<file path="src/rtl/led_pkg.sv">
// Shared definitions for the LED stages: envelope phase encoding, LED count
// and board clock rate.
package led_pkg;

    // Breathing envelope states; the encoding is visible on the phase port.
    typedef enum logic [1:0] {
        RAMP_UP   = 2'd0,
        HOLD_HI   = 2'd1,
        RAMP_DOWN = 2'd2,
        HOLD_LO   = 2'd3
    } phase_t;

    localparam int LED_NUM = 4;
    localparam int CLK_HZ  = 25_000_000;

endpackage

</file>
<file path="src/rtl/tick_gen.sv">
// Prescaler producing a one-cycle tick every DIV clocks. A synchronous clear
// restarts the count from zero, so the next tick lands DIV clocks after
// the clear drops. DIV=1 gives a tick on every cycle.
module tick_gen #(
    parameter int DIV = 2
) (
    input  logic clk,
    input  logic rst,
    input  logic clr,
    output logic tick
);

    localparam int             CNT_W = (DIV > 1) ? $clog2(DIV) : 1;
    localparam logic [CNT_W-1:0] LAST = CNT_W'(DIV - 1);

    logic [CNT_W-1:0] cnt;

    // Tick on the last count; suppressed while cleared.
    assign tick = (cnt == LAST) && !clr;

    // Count 0..DIV-1 and wrap; reset and clear both restart from zero.
    always_ff @(posedge clk) begin
        // NOTE: sequential state uses non-blocking (<=) so every register
        // samples the pre-edge values and simulation matches the flops.
        if (rst || clr) begin
            cnt <= '0;
        end else if (cnt == LAST) begin
            cnt <= '0;
        end else begin
            cnt <= cnt + 1'b1;
        end
    end

endmodule

</file>
<file path="src/rtl/led_breathe_pwm.sv">
// LED breathing stage: registers the four blink-stage LED requests and, while
// breathe_en is high, PWM-dims the lit ones along a ramp-up / hold / ramp-down
// / hold envelope. With breathe_en low the requests pass through undimmed.
// Define LED_BREATHE_GAMMA_EN to apply a squared (gamma-2) duty curve to the
// PWM compare; the duty port always reports the linear value.
import led_pkg::*;

module led_breathe_pwm #(
    parameter int PWM_BITS   = 8,
    parameter int STEP_TICKS = 48828,
    parameter int HOLD_STEPS = 64
) (
    input  logic                clk,
    input  logic                rst,
    input  logic [LED_NUM-1:0]  led_in,
    input  logic                breathe_en,
    output logic [LED_NUM-1:0]  led_out,
    output logic [PWM_BITS-1:0] duty,
    output logic [1:0]          phase
);

    localparam logic [PWM_BITS-1:0] DUTY_MAX  = '1;
    localparam logic [PWM_BITS-1:0] DUTY_ONE  = PWM_BITS'(1);
    localparam int                  HOLD_W    = (HOLD_STEPS > 1) ? $clog2(HOLD_STEPS) : 1;
    localparam logic [HOLD_W-1:0]   HOLD_LAST = HOLD_W'(HOLD_STEPS - 1);

    phase_t              state_q, state_d;
    logic [PWM_BITS-1:0] duty_d;
    logic [HOLD_W-1:0]   hold_q, hold_d;
    logic [PWM_BITS-1:0] pwm_cnt;
    logic [PWM_BITS-1:0] eff_duty;
    logic [LED_NUM-1:0]  led_in_q;
    logic                step;
    logic                pwm_on;

    // Envelope step prescaler; held at zero while breathing is disabled so a
    // re-enable always waits a full step before the first duty change.
    tick_gen #(
        .DIV (STEP_TICKS)
    ) u_step_tick (
        .clk  (clk),
        .rst  (rst),
        .clr  (!breathe_en),
        .tick (step)
    );

    // Envelope state, duty and hold counter registers.
    always_ff @(posedge clk) begin
        if (rst) begin
            state_q <= RAMP_UP;
            duty    <= '0;
            hold_q  <= '0;
        end else begin
            state_q <= state_d;
            duty    <= duty_d;
            hold_q  <= hold_d;
        end
    end

    // Next envelope state: disable forces a dark restart, otherwise advance
    // one envelope step per tick.
    always_comb begin
        // NOTE: every output of this block is given a default first so no
        // path leaves it unassigned, which would infer a latch.
        state_d = state_q;
        duty_d  = duty;
        hold_d  = hold_q;
        if (!breathe_en) begin
            state_d = RAMP_UP;
            duty_d  = '0;
            hold_d  = '0;
        end else if (step) begin
            unique case (state_q)
                RAMP_UP: begin
                    duty_d = duty + 1'b1;
                    if (duty == DUTY_MAX - DUTY_ONE) begin
                        state_d = HOLD_HI;
                        hold_d  = '0;
                    end
                end
                HOLD_HI: begin
                    if (hold_q == HOLD_LAST) begin
                        state_d = RAMP_DOWN;
                        hold_d  = '0;
                    end else begin
                        hold_d = hold_q + 1'b1;
                    end
                end
                RAMP_DOWN: begin
                    duty_d = duty - 1'b1;
                    if (duty == DUTY_ONE) begin
                        state_d = HOLD_LO;
                        hold_d  = '0;
                    end
                end
                HOLD_LO: begin
                    if (hold_q == HOLD_LAST) begin
                        state_d = RAMP_UP;
                        hold_d  = '0;
                    end else begin
                        hold_d = hold_q + 1'b1;
                    end
                end
                default: begin
                    state_d = RAMP_UP;
                    duty_d  = '0;
                    hold_d  = '0;
                end
            endcase
        end
    end

    assign phase = state_q;

`ifdef LED_BREATHE_GAMMA_EN
    // Squared duty, truncated back to PWM_BITS, for a perceptually even ramp.
    logic [2*PWM_BITS-1:0] duty_ext;
    assign duty_ext = {{PWM_BITS{1'b0}}, duty};
    assign eff_duty = PWM_BITS'((duty_ext * duty_ext) >> PWM_BITS);
`else
    assign eff_duty = duty;
`endif

    assign pwm_on = (pwm_cnt < eff_duty);

    // Input register, free-running PWM counter and registered LED drive.
    always_ff @(posedge clk) begin
        if (rst) begin
            led_in_q <= '0;
            pwm_cnt  <= '0;
            led_out  <= '0;
        end else begin
            led_in_q <= led_in;
            pwm_cnt  <= pwm_cnt + 1'b1;
            if (breathe_en) begin
                led_out <= led_in_q & {LED_NUM{pwm_on}};
            end else begin
                led_out <= led_in_q;
            end
        end
    end

endmodule

</file>
<file path="config.mk">
export PLATFORM = ihp-sg13g2
export DESIGN_NAME = led_breathe_pwm
export DESIGN_NICKNAME = d
export VERILOG_FILES = /design/src/rtl/led_pkg.sv /design/src/rtl/tick_gen.sv /design/src/rtl/led_breathe_pwm.sv
export SDC_FILE = /design/constraint.sdc
export NUM_CORES = 1
export LEC_CHECK = 0
export BUFFER_PORTS_ARGS = -buffer_cell sg13g2_buf_4
export CAP_MARGIN = 15
export CORE_MARGIN = 20
export CORE_UTILIZATION = 45
export CTS_CLUSTER_DIAMETER = 40
export DETAILED_ROUTE_END_ITERATION = 10
export GPL_TIMING_DRIVEN = 0
export PLACE_DENSITY_LB_ADDON = 0.08
export SLEW_MARGIN = 40
export SYNTH_ARGS = -nofsm -noshare
export SYNTH_HDL_FRONTEND = slang
export SYNTH_SLANG_ARGS = --single-unit
</file>
<file path="constraint.sdc">
create_clock -name clk -period 3.2 [get_ports clk]
set_clock_uncertainty 0.1 [all_clocks]
set_input_delay 0.48 -clock clk [delete_from_list [all_inputs] [get_ports clk]]
set_output_delay 0.48 -clock clk [all_outputs]
set_load 0.1 [all_outputs]
</file>
Yosys cells after proc, flatten, opt, wreduce, memory -nomap -nowiden --
Cells that the tools add are included.
Word-level totals: latch bits 0, RAM bits 0, output and inout port bits 14, memories 0, word-level logic and storage cells 48, register bits after elaboration 48, bits in read-only memories 0
Cells by class: equality and inequality tests 11, reductions and logical operators 11, add/sub/neg operators 5, magnitude comparators 1, bitwise logic cells 2, $mul 0, shifts and indexed selects 0, div/mod/pow operators 0, multiplexer cells 11
Operators by type and width (count):
- 6-bit 2-to-1 mux | 3
- 6-bit one-hot mux with 3 select lines | 1
- 16-bit by 1-bit adder with 16-bit output, second input constant | 1
- 8-bit by 1-bit adder with 8-bit output, second input constant | 2
- 16-bit equality test, second input constant | 1
- 8-bit one-hot mux with 2 select lines | 1
- 8-bit by 1-bit equality test with 1-bit output, second input constant | 1
- 8-bit equality test, second input constant | 1
- 8-bit less-than comparator | 1
- 2-bit 2-to-1 mux | 4
- 2-bit != test, second input constant | 4
- 2-bit one-hot mux with 4 select lines | 1
- 8-bit by 1-bit subtractor with 8-bit output, second input constant | 1
- 6-bit by 1-bit adder with 6-bit output, second input constant | 1
- 6-bit equality test, second input constant | 1
- 2-bit OR reduction | 3
- 5-bit AND reduction | 1
- 4-bit AND | 1
- 2-bit equality test, second input constant | 2
- 4-bit 2-to-1 mux | 1
- 3-bit AND reduction | 1
- 2-bit by 1-bit equality test with 1-bit output, second input constant | 1
- 2-bit zero test | 1
- 2-bit AND reduction | 1
- 5 further kinds | 5

Logic depth before layout (Yosys ltp) --
word-level depth 3, gate-level depth with buffers 6

Hierarchy --
From an unflattened synthesis, not the netlist that was laid out.
Unflattened totals: cell total of the unflattened synthesis 278, area total of the unflattened synthesis 4630.2 um^2
By module, submodules not included:
- led_breathe_pwm | sequential area each 1567.6 um^2, cells an instance 187, instances 1, area an instance 3064.4 um^2
- tick_gen | sequential area each 783.8 um^2, cells an instance 91, instances 1, area an instance 1565.8 um^2

Worst setup path before layout --
Ideal clock, no wire load.
kind register to register, start point register duty[2], end point register hold_q[1], arrival 1.358 ns, setup slack 1.614 ns, setup time 0.127 ns, cell stages (with the launch flop) 7, buffers on the path 1, required time 2.973 ns, cell sequence dfrbpq_1 > buf_2 > nand4_1 > nor4_1 > a21oi_1 > a21oi_1 > o21ai_1
On the way: longest elaborated chain between the ends 3, elaborated cells on any way between the ends 5
Ends and longest elaborated chain:
- start: declaration | RTL line led_breathe_pwm.sv:18 | output logic [PWM_BITS-1:0] duty,
- start signal: assignment | RTL line led_breathe_pwm.sv:55 | duty <= duty_d;
- 8-bit by 1-bit equality test with 1-bit output / 8-bit equality test (equally long branches) | RTL line led_breathe_pwm.sv:91, led_breathe_pwm.sv:76
- 2-bit != test (no source line)
- 3-bit AND reduction (no source line) (*)
- end signal: assignment | RTL line led_breathe_pwm.sv:56 | hold_q <= hold_d;
- end: declaration | RTL line led_breathe_pwm.sv:29 | logic [HOLD_W-1:0] hold_q, hold_d;
Every way passes the cells marked *; elsewhere a longest branch is shown, timed or not. A chain may end at the register's enable or synchronous reset.

Worst setup path in the final report --
start point input rst, end point register u_step_tick.cnt[14]
On the way: longest elaborated chain between the ends 2
Ends and longest elaborated chain:
- start: declaration | RTL line led_breathe_pwm.sv:14 | input logic rst,
- 1-bit logical OR | RTL line tick_gen.sv:25 | if (rst || clr) begin
- 2-bit OR reduction (no source line)
- end signal: assignment | RTL line tick_gen.sv:30 | cnt <= cnt + 1'b1;
- end: declaration | RTL line tick_gen.sv:16 | logic [CNT_W-1:0] cnt;
No other way between the ends.

==> impl_metrics.env <==
export IMPL_dpl_hpwl_um=5440
export IMPL_dieHeight_um=142
export IMPL_avgSynthCellArea_um2=16.3
export IMPL_internal_power_w=0.000934
export IMPL_insertion_delay_ps=230
export IMPL_worstHoldPathCells=2
export IMPL_gr_total_overflow=0
export IMPL_first_global_vias=2008
export IMPL_crit_path_max_incr_delay_ps=310
export IMPL_p_sw_w=0.000158
export IMPL_crit_path_end_kind="flop"
export IMPL_die_x_um=142
export IMPL_clock_root_buffer="buf_4"
export IMPL_rr_worst_depth=7
export IMPL_vias=1988
export IMPL_clock_power_share_pct=21.2
export IMPL_syn_cell_area_um2=4640
export IMPL_start_util_pct=46.6
export IMPL_hold_end="led_out[3]"
export IMPL_holdBufCountCts=0
export IMPL_antenna_found_initial=0
export IMPL_power_share_sequential_pct=75.3
export IMPL_firstDrtPassIters=4
export IMPL_period_share_pct=51.4
export IMPL_fmax_mhz=608
export IMPL_cpMostUsedCell="buf_1"
export IMPL_drt_iter0_drc=100
export IMPL_tightest_slew_ps=334
export IMPL_min_path_type="reg -> reg"
export IMPL_postCtsSetupBuffers=0
export IMPL_synthCells=284
export IMPL_final_util_pct=55.0
export IMPL_path_clk_slew_ps=40
export IMPL_cp_max_fo=8
export IMPL_holdWs_ps=160
export IMPL_cts_sinks=48
export IMPL_via_per_inst=5.37
export IMPL_power_density_nw_per_um2=200
export IMPL_ioPinCount=21
export IMPL_io_buffers=19
export IMPL_worstSetupPathType="in -> reg"
export IMPL_cts_made_buffers=9
export IMPL_cap_violations=0
export IMPL_drc_errors=0
export IMPL_detail_route_wl_per_cell_um=19.3
export IMPL_yosysUniqueCellTypes=32
export IMPL_drv_slew=0
export IMPL_placed_cells=361
export IMPL_crit_reg2reg_launch="u_step_tick.cnt[12]"
export IMPL_cpLargestDelayFamily="simple AND/OR/NAND/NOR gates"
export IMPL_min_from="led_in_q[3]"
export IMPL_finalSetupViolations=0
export IMPL_routed_wl_um=7150
export IMPL_stdcell_area_um2=5470
export IMPL_tritoncts="done"
export IMPL_status="finished clean"
export IMPL_gp_routability_congestion=0.461
export IMPL_drv_fanout=0
export IMPL_grt_start_max_net_pins=9
export IMPL_arrival_ps=1650
export IMPL_layout_drive_gt1_share_pct=10.0
export IMPL_totalNegativeSetupSlack_ps=0
export IMPL_nets=379
export IMPL_synth_seq_cells=48
export IMPL_diodes=0
export IMPL_synthToLayoutAreaGrowth_pct=17.8
export IMPL_rsz0062_at_grt="false"
export IMPL_cts_resized=0
export IMPL_seq_area_frac_synth_pct=50.6
export IMPL_combPwrFrac_pct=3.6
export IMPL_p_leak_nw=302
export IMPL_grtUsageTotal_pct=5.24
export IMPL_critical_path_required_ps=3210
export IMPL_r2r_end="duty[6]"
export IMPL_crit_chain="buf_1 -> buf_1 -> nor2b_1 -> nand2_1 -> buf_1 -> buf_1 -> nor2_1"
export IMPL_core_um2=9950
export IMPL_start_kind="input pin"
export IMPL_instances_no_fill=370
export IMPL_num_rows=26
export IMPL_yosysWarnings=1
export IMPL_clockBufferDepth=2
export IMPL_grt_pass1_wl_um=11900
export IMPL_finalCriticalPeriod_ps=1640
export IMPL_finalHoldViolCount=0
export IMPL_max_slew_margin_rel_pct=86.7
export IMPL_tapCellCount=0
export IMPL_crit_path_top_delay_cell="nor2b_1"
export IMPL_postRouteAntennaNets=0
export IMPL_r2r_setup_slack_ps=1570
export IMPL_die_area_um2=20000
export IMPL_dpl_instance_area_um2=5340
export IMPL_htree_num_levels=3
export IMPL_peakVddDrop_mv=1.67
export IMPL_crit_buf_inv=4
export IMPL_p_sw_share_pct=14.5
[cell usage after synthesis]
cell type	n	area, um2
and2_1	6	54.4
and4_2	1	16.3
nand2b_1	8	72.6
o21ai_1	13	118
nor3_2	1	16.3
nor2b_1	8	72.6
nor4_2	1	21.8
nand4_1	9	98.0
tiehi	1	7.26
or2_1	2	18.1
dfrbpq_1	48	2350
nor4_1	8	87.1
inv_2	1	7.26
buf_4	1	14.5
nand2_1	22	160
a21oi_1	6	54.4
xnor2_1	13	189
and4_1	4	58.1
mux2_1	4	72.6
nor3_1	9	81.6
buf_2	3	27.2
xor2_1	13	189
and3_1	4	50.8
or4_1	5	72.6
buf_1	9	65.3
nand3b_1	3	38.1
nand3_1	10	90.7
nor2_1	42	305
inv_1	17	92.5
a221oi_1	2	29.0
a21oi_2	1	14.5
a22oi_1	9	97.6
[area by class of cell]
class,count,area (um2)
inverters,18,99.8
repair buffers,30,356
tie cells,48,348
clock buffers,9,131
multi-input cells,204,2080
flip-flops and latches,48,2350
plain buffers,13,107
fillers,551,4480
[power groups by stage]
stage          Combinational (W)  Clock (W)  Sequential (W)
2_1_floorplan          0.0000207          0        0.000837
3_3_place_gp           0.0000362          0        0.000833
3_5_place_dp           0.0000387          0        0.000833
4_1_cts                0.0000388   0.000244        0.000822
5_1_grt                0.0000440   0.000263        0.000821
6_report               0.0000389   0.000231        0.000822
[layout by cell type, fill, tap and decap left out, drive strengths merged]
master   n
or4      5
nand3b   3
mux2     4
nand2   22
or2      2
dfrbpq  48
buf     52
nand2b   8
a21oi    7
nor3    10
a221oi   2
xor2    13
a22oi    9
and4     5
o21ai   13
nor2    42
nor2b    8
and3     4
tiehi   48
nand4    9
and2     6
xnor2   13
nand3   10
inv     18
nor4     9
[metrics by stage]
step	power (W)	setup slack [ps]
final	0.00109	1560
after global routing	0.00113	1380
after CTS	0.00110	1510
after detailed placement	0.000872	1280
after global placement	0.000869	1430
after floorplan	0.000858	1610
[worst register-to-register path, stage by stage, from the launching register on]
cell and delay (ps):
dfrbpq_1 210, and4_1 210, and4_2 230, nand4_1 210, buf_4 140, buf_1 150
or4_1 210, o21ai_1 50
[flip-flops by register name, indices dropped and copies added (netlist names)]
signal and flops:
phase 2, led_out 4, duty 8, pwm_cnt 8, led_in_q 4, hold_q 6, u_step_tick.cnt 16
[per-layer routing]
layer / wire [um] / track usage [%]
Metal5: 0 / 0
Metal4: 138 / 0
Metal3: 2950 / 7.71
Metal2: 4060 / 14.1
[worst max-delay path by stage]
stage	startpoint	cells past startpoint	endpoint
after floorplan	duty[2]	6	hold_q[1]
after global placement	rst	5	u_step_tick.cnt[10]
after detailed placement	rst	7	u_step_tick.cnt[14]
after CTS	rst	7	u_step_tick.cnt[14]
after global routing	rst	7	u_step_tick.cnt[14]
final	rst	7	u_step_tick.cnt[14]
[logic make-up after synthesis]
| logic type | after synthesis | share of synthesized area, % |
|---|---|---|
| XOR/XNOR | 26 | 8.13 |
| other | 1 | 0.156 |
| AND/OR/NAND/NOR | 143 | 28.3 |
| multiplexers | 4 | 1.56 |
| buffers and inverters | 31 | 4.46 |
| flip-flops | 48 | 50.6 |
| AO/OA/AOI/OAI | 31 | 6.75 |
Power figures use the tool's default switching activity.
